==> src/rtl/branch_target_buffer_pkg.sv <==
// Shared BTB types, geometry defaults and index/tag/counter helpers.
package branch_target_buffer_pkg;

  localparam int unsigned BTB_ADDR_W = 32;
  localparam int unsigned BTB_DEPTH  = 16;
  localparam int unsigned BTB_CNT_W  = 2;
  localparam int unsigned BTB_IDX_W  = $clog2(BTB_DEPTH);

  // Weakly-taken start value: this constant placed in the counter MSB.
  localparam int unsigned BTB_CNT_INIT = 1;

  typedef struct packed {
    logic                               valid;
    logic [BTB_ADDR_W-BTB_IDX_W-3:0]    tag;
    logic [BTB_ADDR_W-1:0]              target;
    logic [BTB_CNT_W-1:0]               cnt;
  } btb_entry_t;

  function automatic int unsigned sat_inc(input int unsigned cnt, input int unsigned w);
    int unsigned max_v;
    max_v = (w >= 32) ? 32'hFFFF_FFFF : ((32'd1 << w) - 32'd1);
    return (cnt >= max_v) ? cnt : cnt + 32'd1;
  endfunction

  function automatic int unsigned sat_dec(input int unsigned cnt, input int unsigned w);
    int unsigned max_v;
    max_v = (w >= 32) ? 32'hFFFF_FFFF : ((32'd1 << w) - 32'd1);
    if (cnt == 32'd0) return 32'd0;
    return (cnt > max_v) ? max_v : cnt - 32'd1;
  endfunction

  // Word-aligned PC: bits [1:0] never participate in index or tag.
  function automatic logic [63:0] btb_idx(input logic [63:0] pc, input int unsigned idx_w);
    return (pc >> 2) & ((64'd1 << idx_w) - 64'd1);
  endfunction

  function automatic logic [63:0] btb_tag(input logic [63:0] pc, input int unsigned idx_w);
    return pc >> (idx_w + 2);
  endfunction

endpackage

==> src/rtl/btb_sat_counter.sv <==
// Up/down saturating direction counter with load, one per BTB entry.
module btb_sat_counter
  import branch_target_buffer_pkg::*;
#(
  parameter int unsigned CNT_W = 2
) (
  input  logic             clk_i,
  input  logic             rst_i,
  input  logic             load_i,
  input  logic [CNT_W-1:0] load_val_i,
  input  logic             inc_i,
  input  logic             dec_i,
  output logic [CNT_W-1:0] cnt_o
);

  logic [CNT_W-1:0] cnt_q;

  // Load (allocation) has priority; otherwise step toward the resolved direction.
  always_ff @(posedge clk_i or posedge rst_i) begin
    if (rst_i) begin
      cnt_q <= '0;
    end else if (load_i) begin
      cnt_q <= load_val_i;
    end else if (inc_i) begin
      cnt_q <= CNT_W'(sat_inc(32'(cnt_q), CNT_W));
    end else if (dec_i) begin
      cnt_q <= CNT_W'(sat_dec(32'(cnt_q), CNT_W));
    end
  end

  assign cnt_o = cnt_q;

endmodule

==> src/rtl/branch_target_buffer.sv <==
// Direct-mapped branch target buffer: combinational IF lookup, ID-stage training.
// Optional performance counters are built when BTB_PERF_CNT_EN is defined.
module branch_target_buffer
  import branch_target_buffer_pkg::*;
#(
  parameter int unsigned ADDR_W = BTB_ADDR_W,
  parameter int unsigned DEPTH  = BTB_DEPTH,
  parameter int unsigned CNT_W  = BTB_CNT_W
) (
  input  logic              clk_i,
  input  logic              rst_i,
  input  logic              lookup_en_i,
  input  logic [ADDR_W-1:0] pc_i,
  output logic              pred_hit_o,
  output logic              pred_taken_o,
  output logic [ADDR_W-1:0] pred_target_o,
  input  logic              upd_valid_i,
  input  logic [ADDR_W-1:0] upd_pc_i,
  input  logic              upd_taken_i,
  input  logic [ADDR_W-1:0] upd_target_i,
  input  logic              inv_i
`ifdef BTB_PERF_CNT_EN
  ,
  output logic [31:0]       perf_lookups_o,
  output logic [31:0]       perf_hits_o,
  output logic [31:0]       perf_allocs_o
`endif
);

  localparam int unsigned IDX_W = $clog2(DEPTH);
  localparam int unsigned TAG_W = ADDR_W - IDX_W - 2;

  if (DEPTH < 2 || (DEPTH & (DEPTH - 1)) != 0) begin : g_bad_depth
    $error("branch_target_buffer: DEPTH must be a power of two >= 2");
  end
  if (CNT_W < 1 || CNT_W > 31) begin : g_bad_cnt_w
    $error("branch_target_buffer: CNT_W must be in 1..31");
  end
  if (ADDR_W > 64 || ADDR_W <= IDX_W + 2) begin : g_bad_addr_w
    $error("branch_target_buffer: ADDR_W must leave at least one tag bit and be <= 64");
  end

  logic [DEPTH-1:0]  valid_q;
  logic [TAG_W-1:0]  tag_q    [DEPTH];
  logic [ADDR_W-1:0] target_q [DEPTH];
  logic [CNT_W-1:0]  cnt      [DEPTH];

  logic [IDX_W-1:0] lk_idx, up_idx;
  logic [TAG_W-1:0] lk_tag, up_tag;
  logic             lk_hit, up_hit, upd_go, alloc, train_hit;

  assign lk_idx = IDX_W'(btb_idx(64'(pc_i), IDX_W));
  assign lk_tag = TAG_W'(btb_tag(64'(pc_i), IDX_W));
  assign up_idx = IDX_W'(btb_idx(64'(upd_pc_i), IDX_W));
  assign up_tag = TAG_W'(btb_tag(64'(upd_pc_i), IDX_W));

  // Lookup reads only registered state, so a same-cycle update is never bypassed.
  assign lk_hit        = valid_q[lk_idx] && (tag_q[lk_idx] == lk_tag);
  assign pred_hit_o    = lk_hit;
  assign pred_taken_o  = lk_hit & cnt[lk_idx][CNT_W-1];
  assign pred_target_o = lk_hit ? target_q[lk_idx] : '0;

  assign up_hit    = valid_q[up_idx] && (tag_q[up_idx] == up_tag);
  assign upd_go    = upd_valid_i & ~inv_i;
  assign alloc     = upd_go & ~up_hit & upd_taken_i;
  assign train_hit = upd_go & up_hit;

  // Entry valid/tag/target: any taken resolution writes tag and target (alloc or refresh).
  always_ff @(posedge clk_i or posedge rst_i) begin
    if (rst_i) begin
      valid_q <= '0;
      for (int i = 0; i < int'(DEPTH); i++) begin
        tag_q[i]    <= '0;
        target_q[i] <= '0;
      end
    end else if (inv_i) begin
      valid_q <= '0;
    end else if (upd_valid_i && upd_taken_i) begin
      valid_q[up_idx]  <= 1'b1;
      tag_q[up_idx]    <= up_tag;
      target_q[up_idx] <= upd_target_i;
    end
  end

  for (genvar i = 0; i < int'(DEPTH); i++) begin : g_cnt
    logic sel;
    assign sel = (up_idx == IDX_W'(i));

    btb_sat_counter #(.CNT_W(CNT_W)) u_cnt (
      .clk_i      (clk_i),
      .rst_i      (rst_i),
      .load_i     (alloc & sel),
      .load_val_i (CNT_W'(BTB_CNT_INIT << (CNT_W - 1))),
      .inc_i      (train_hit & upd_taken_i & sel),
      .dec_i      (train_hit & ~upd_taken_i & sel),
      .cnt_o      (cnt[i])
    );
  end

`ifdef BTB_PERF_CNT_EN
  // Free-running wrap-around event counters; only reset clears them, not inv_i.
  always_ff @(posedge clk_i or posedge rst_i) begin
    if (rst_i) begin
      perf_lookups_o <= '0;
      perf_hits_o    <= '0;
      perf_allocs_o  <= '0;
    end else begin
      if (lookup_en_i)          perf_lookups_o <= perf_lookups_o + 32'd1;
      if (lookup_en_i & lk_hit) perf_hits_o    <= perf_hits_o + 32'd1;
      if (alloc)                perf_allocs_o  <= perf_allocs_o + 32'd1;
    end
  end
`else
  logic unused_lookup_en;
  assign unused_lookup_en = lookup_en_i;
`endif

endmodule

==> config.mk <==
export PLATFORM = ihp-sg13g2
export DESIGN_NAME = branch_target_buffer
export DESIGN_NICKNAME = d
export VERILOG_FILES = /design/src/rtl/branch_target_buffer_pkg.sv /design/src/rtl/btb_sat_counter.sv /design/src/rtl/branch_target_buffer.sv
export SDC_FILE = /design/constraint.sdc
export NUM_CORES = 2
export LEC_CHECK = 0
export BUFFER_PORTS_ARGS = -buffer_cell sg13g2_buf_2
export CORE_MARGIN = 20
export CORE_UTILIZATION = 56
export CTS_BUF_LIST = sg13g2_buf_16
export CTS_CLUSTER_SIZE = 5
export DETAILED_ROUTE_END_ITERATION = 6
export PLACE_DENSITY_LB_ADDON = 0.15
export SYNTH_ARGS = -nofsm -noshare
export SYNTH_HDL_FRONTEND = slang
export SYNTH_SLANG_ARGS = --single-unit
==> constraint.sdc <==
create_clock -name clk_i -period 18.3 [get_ports clk_i]
set_input_delay 1.83 -clock clk_i [delete_from_list [all_inputs] [get_ports clk_i]]
set_output_delay 1.83 -clock clk_i [all_outputs]
set_load 0.05 [all_outputs]
## Word level (Yosys, flattened, before mapping)

Cells that the tools add are included.
Widths: inputs -> output; s select.

| storage, ports and cells | value |
|---|---|
| bits in registers | 976 |
| input bits | 102 |
| output and inout port bits | 34 |
| word-level logic and storage cells | 424 |

| cells by class | value |
|---|---|
| add/sub/neg operators | 32 |
| order comparisons | 22 |
| equality and inequality tests | 33 |
| multiplexer cells | 171 |
| bitwise logic cells | 61 |
| reductions and logical operators | 56 |

Operators by type and width:

| operator | number |
|---|---|
| $bwmux 512 | 1 |
| $bwmux 416 | 1 |
| $bmux 26 s4 | 2 |
| $mux 2 | 82 |
| $mux 26 | 5 |
| $bmux 32 s4 | 1 |
| $demux 32 s4 | 1 |
| $mux 32 | 4 |
| $demux 26 s4 | 1 |
| $mux 1 | 67 |
| $and 1x1->1 | 55 |
| $eq 26x26->1 | 2 |
| $ne 3x2->1 const B | 16 |
| $reduce_bool 3->1 | 16 |
| $reduce_and 2->1 | 17 |
| $add 2x1->2 const B | 16 |
| $eq 4x4->1 const B | 8 |
| $ge 2x2->1 const B | 16 |
| $logic_not 2->1 | 16 |
| $mux 16 | 2 |
| $sub 2x1->2 const B | 16 |
| $eq 4x3->1 const B | 4 |
| $or 16x16->16 | 1 |
| $ge 5x5->1 const B | 2 |
| other kinds (13) | 23 |

## Longest topological paths before layout

| logic depth | value |
|---|---|
| word-level depth | 16 |
| depth in mapped cells | 15 |
| depth with buffers taken out | 9 |

## Modules after synthesis

From an unflattened synthesis, not the netlist that was laid out.

| unflattened totals | value |
|---|---|
| cell total of the unflattened synthesis | 3,416 |
| area total of the unflattened synthesis | 91,500.5 sq um |

By module, submodules not included:

| module | instances | cells each | area each (sq um) | seq. area each (sq um) |
|---|---|---|---|---|
| branch_target_buffer | 1 | 3,176 | 88,159.0 | 46,245.4 |
| btb_sat_counter at g_cnt[0].u_cnt ... | 15 | 15 | 208.6 | 98.0 |
| btb_sat_counter at g_cnt[8].u_cnt | 1 | 15 | 212.2 | 98.0 |

## Worst setup path before layout

No wires, ideal clock.

| path | value |
|---|---|
| path kind | in2out |
| start | in pc_i[3] |
| end | out pred_target_o[10] |
| data arrival time | 3.511 ns |
| required time | 16.470 ns |
| path slack | 12.959 ns |
| stages | 10 |
| path buffers | 4 |
| cells stage by stage | buf_4 > buf_2 > mux4_1 > mux4_1 > xor2_1 > nor4_1 > nand4_1 > buf_4 > buf_4 > nor2b_1 |

| between the ends | value |
|---|---|
| word-level cells in the longest chain between the ends | 7 |
| elaborated cells between the ends (all ways) | 12 |
| classes of those cells | eq/ne: 1; mux: 9; bitwise: 1; reduce/logical: 1 |

Ends and longest elaborated chain:

| item | line | RTL |
|---|---|---|
| from (decl) | branch_target_buffer.sv:13 | `input logic [ADDR_W-1:0] pc_i,` |
| $not 4->5 (not written as such) | branch_target_buffer.sv:58, branch_target_buffer.sv:61 |  |
| $bmux 26 s4 | branch_target_buffer.sv:58 | `assign lk_hit = valid_q[lk_idx] && (tag_q[lk_idx] == lk_tag);` |
| $mux 26 (not written as such) (2 in a row) | branch_target_buffer.sv:58 |  |
| $eq 26x26->1 | branch_target_buffer.sv:58 |  |
| $logic_and 1x1->1 | branch_target_buffer.sv:58 |  |
| $mux 32 (*) | branch_target_buffer.sv:61 | `assign pred_target_o = lk_hit ? target_q[lk_idx] : '0;` |
| to (decl) | branch_target_buffer.sv:16 | `output logic [ADDR_W-1:0] pred_target_o,` |

Mark *: on every way between the ends. The rest lies on a longest branch, timed or not. The select of a mux whose other input is x is not followed.

## Final worst setup path

| path | value |
|---|---|
| start | in pc_i[4] |
| end | out pred_target_o[12] |

The elaborated chain is that of the path after synthesis.

==> flow_metrics.tcl <==
set metrics [dict create \
    start_util_pct 56.8 \
    layout_commonest_cell "mux2_1" \
    drtPass1Iterations 5 \
    yosys-top-cells-area "dfrbpq_1 53%, mux2_1 20%, mux4_1 17%, buf_1 1.4%, buf_2 1.3%" \
    routedWlPerCell_um 49.3 \
    fin_cells 3888 \
    p_total_mw 6.68 \
    antenna_found_initial 0 \
    drt_iter0_drc 1648 \
    ir_worst_vdd_mv 6.13 \
    yosys_register_bits 976 \
    place_area_mm2 0.0918 \
    drv_fanout 1 \
    yosysUniqueCellTypes 33 \
    r2r_end "g_cnt[15].u_cnt.cnt_o[0]$_DFFE_PP0P_" \
    cts_setup_buffers 0 \
    worstReg2RegStart "tag_q[47]$_DFFE_PP0P_" \
    max_freq_mhz 118 \
    power.leakage_nw 4430 \
    fp.dieH_um 442 \
    syn_nets 3420 \
    stdcell_area_mm2 0.103 \
    io_pins 136 \
    cpPeakStageDelay_ns 1.32 \
    grt_usage_pct 12.4 \
    final_cell_mix "1006 x mux2_1, 976 x dfrbpq_1, 591 x buf_1" \
    ys_seq_area_share_pct 52.7 \
    violations "max-fanout violations" \
    yosysTopAreaCell "dfrbpq_1" \
    clock_latency_ns 0.42 \
    htree_levels 5 \
    crit_path_cell_trace "buf_2 > buf_1 > buf_1 > buf_1 > buf_1 > buf_1 > mux4_1 > mux4_1 > xnor2_1 > nand4_1 > nor2_1 > nand4_1 > buf_1 > buf_1 > nor2b_1 > buf_2" \
    crit_slowest_cell "nand4_1" \
    yosysWarnings 1 \
    drcViolationCount 0 \
    status "finished, violations left" \
    rr_worst_depth 11 \
    routed_wl_um 192000 \
    postRouteAntennaNets 0 \
    clock-root-buffer "buf_16" \
    nets 3986 \
    fin_util_pct 64.6 \
    setup_violations 0 \
    dp_cells 3637 \
    tns_ns 0 \
    placementRows 105 \
    maxCapViolCount 0 \
    routabilityCongestion 0.489 \
    avgViaCountPerCell 7.88 \
    cts_hold_buf 0 \
    grt-ovfl-total 0 \
    synth.cell_area_mm2 0.0906 \
    clkTransAtPathRegs_ns 0.02 \
    worstPathArrival_ns 6.62 \
    worst_pin_slew_ns 1.70 \
    die_area_mm2 0.196 \
    clock-sinks 976 \
    syn_to_final_growth_pct 13.7 \
    io_buffers 130 \
    timing.final.hold_violations 0 \
    yosys.area.top_type_share_pct 52.7 \
    cts_resized 0 \
    wl_metal2_um 98700 \
    finalCritPeriodShare_pct 46.2 \
    critical_path_class "in2out" \
    cts_made_buffers 245 \
    reg2reg_slack_ns 15.48 \
    critPathMostFrequentCell "buf_1" \
    relSlewSlack_pct 32.3 \
    hpwl_um 139000 \
    num_vias 30600 \
    grt_pass1_wl_um 281000 \
    p_per_area_mw_per_mm2 64.8 \
    min_path_type "reg2reg" \
    maxSlewViolCount 0 \
    cts_buffer_depth 4 \
    routed-wl-metal4_um 4490 \
    cts_tree "built" \
    required_ns 16.47 \
    rsz0062_at_grt "no" \
    cp-start-kind "primary input" \
    crit_path_start "pc_i[4]" \
    route.metal3.wl_um 88100 \
    grt_start_max_net_pins 17 \
    grt_pass1_vias 33300 \
    end_kind "output port" \
    fp.coreArea_mm2 0.159 \
    drive_gt1_share_pct 10.1 \
    crit_end "pred_target_o[12]" \
    fin_skew_ns 0.0150 \
    diodes 0 \
    fin_crit_ns 8.45 \
    syn_inst 3318 \
    die_w_um 442 \
    crit_fanout 8 \
    hold_depth 2 \
    synth.avg_cell_area_um2 27.3 \
    taps 0 \
]
==> per-stage QoR <==
step / hold slack, ns / setup slack (ns)
global placement: 0.289 / 9.78
detailed placement: 0.298 / 9.78
floorplan: 0.277 / 8.07
global route: 0.315 / 9.55
CTS: 0.307 / 9.80
finish: 0.312 / 9.85
==> routing by layer <==
| layer | global-route usage [%] | up-vias | share of wire, % |
|---|---|---|---|
| Metal1 | - | 14800 | - |
| Metal2 | 29.3 | 15300 | 51 |
| Metal3 | 20.7 | 582 | 46 |
| Metal4 | 0.406 | 30 | 2.3 |
| Metal5 | 0.123 | - | 0.32 |
==> worst max-delay path: cells and delay by family <==
kind,cells,cell delay (ns)
buffers and inverters,9,2.37
muxes,2,0.53
and+or+nand+nor,4,1.72
xor gates and xnor gates,1,0.13
==> logic make-up (layout without fill, tap and decap cells) <==
group,count (synthesis),after routing,synth area share [%]
multiplexers,1403,1403,36.8
buffers and inverters,422,992,4.91
AND/OR/NAND/NOR,320,320,3.11
XOR/XNOR,54,54,0.865
AO/OA/AOI/OAI,143,143,1.56
flip-flops,976,976,52.7
==> where the power goes <==
part / internal (mW) / total, mW / switching [mW]
combinational: 0.333 / 0.543 / 0.209
sequential: 3.25 / 3.37 / 0.122
clock: 1.97 / 2.76 / 0.788
total: 5.56 / 6.68 / 1.12
==> final cells by class <==
type,instances,area (um2)
Clock buffer,249,11300
Multi-Input combinational cell,1920,38400
Timing Repair Buffer,721,5470
Sequential cell,976,47800
Clock inverter,2,16.3
Inverter,20,111
Fill cell,6685,56400
==> sequential cells by signal (all words and copies together) (netlist names) <==
name / count
valid_q: 16
target_q: 512
tag_q: 416
g_cnt.u_cnt.cnt_o: 32
==> worst min path at each step <==
stage	to	slack [ns]	from
6_report	valid_q[9]$_DFFE_PP0P_	0.31	valid_q[9]$_DFFE_PP0P_
4_1_cts	valid_q[9]$_DFFE_PP0P_	0.31	valid_q[9]$_DFFE_PP0P_
5_1_grt	valid_q[9]$_DFFE_PP0P_	0.32	valid_q[9]$_DFFE_PP0P_
3_5_place_dp	valid_q[9]$_DFFE_PP0P_	0.30	valid_q[9]$_DFFE_PP0P_
2_1_floorplan	valid_q[9]$_DFFE_PP0P_	0.28	valid_q[9]$_DFFE_PP0P_
3_3_place_gp	valid_q[5]$_DFFE_PP0P_	0.29	valid_q[5]$_DFFE_PP0P_
==> synth_stat cells, drive strengths merged <==
| cell | number |
|---|---|
| buf | 402 |
| and4 | 4 |
| a22oi | 17 |
| nor2b | 53 |
| and2 | 3 |
| and3 | 2 |
| xnor2 | 34 |
| a21oi | 40 |
| inv | 20 |
| a221oi | 7 |
| nand3 | 29 |
| nor2 | 85 |
| mux4 | 396 |
| a21o | 14 |
| or2 | 16 |
| nand3b | 2 |
| mux2 | 1007 |
| nand4 | 15 |
| xor2 | 20 |
| nor4 | 13 |
| or4 | 2 |
| dfrbpq | 976 |
| nor3 | 12 |
| nand2 | 51 |
| o21ai | 65 |
| nand2b | 33 |
(Power assumes the default switching activity.)
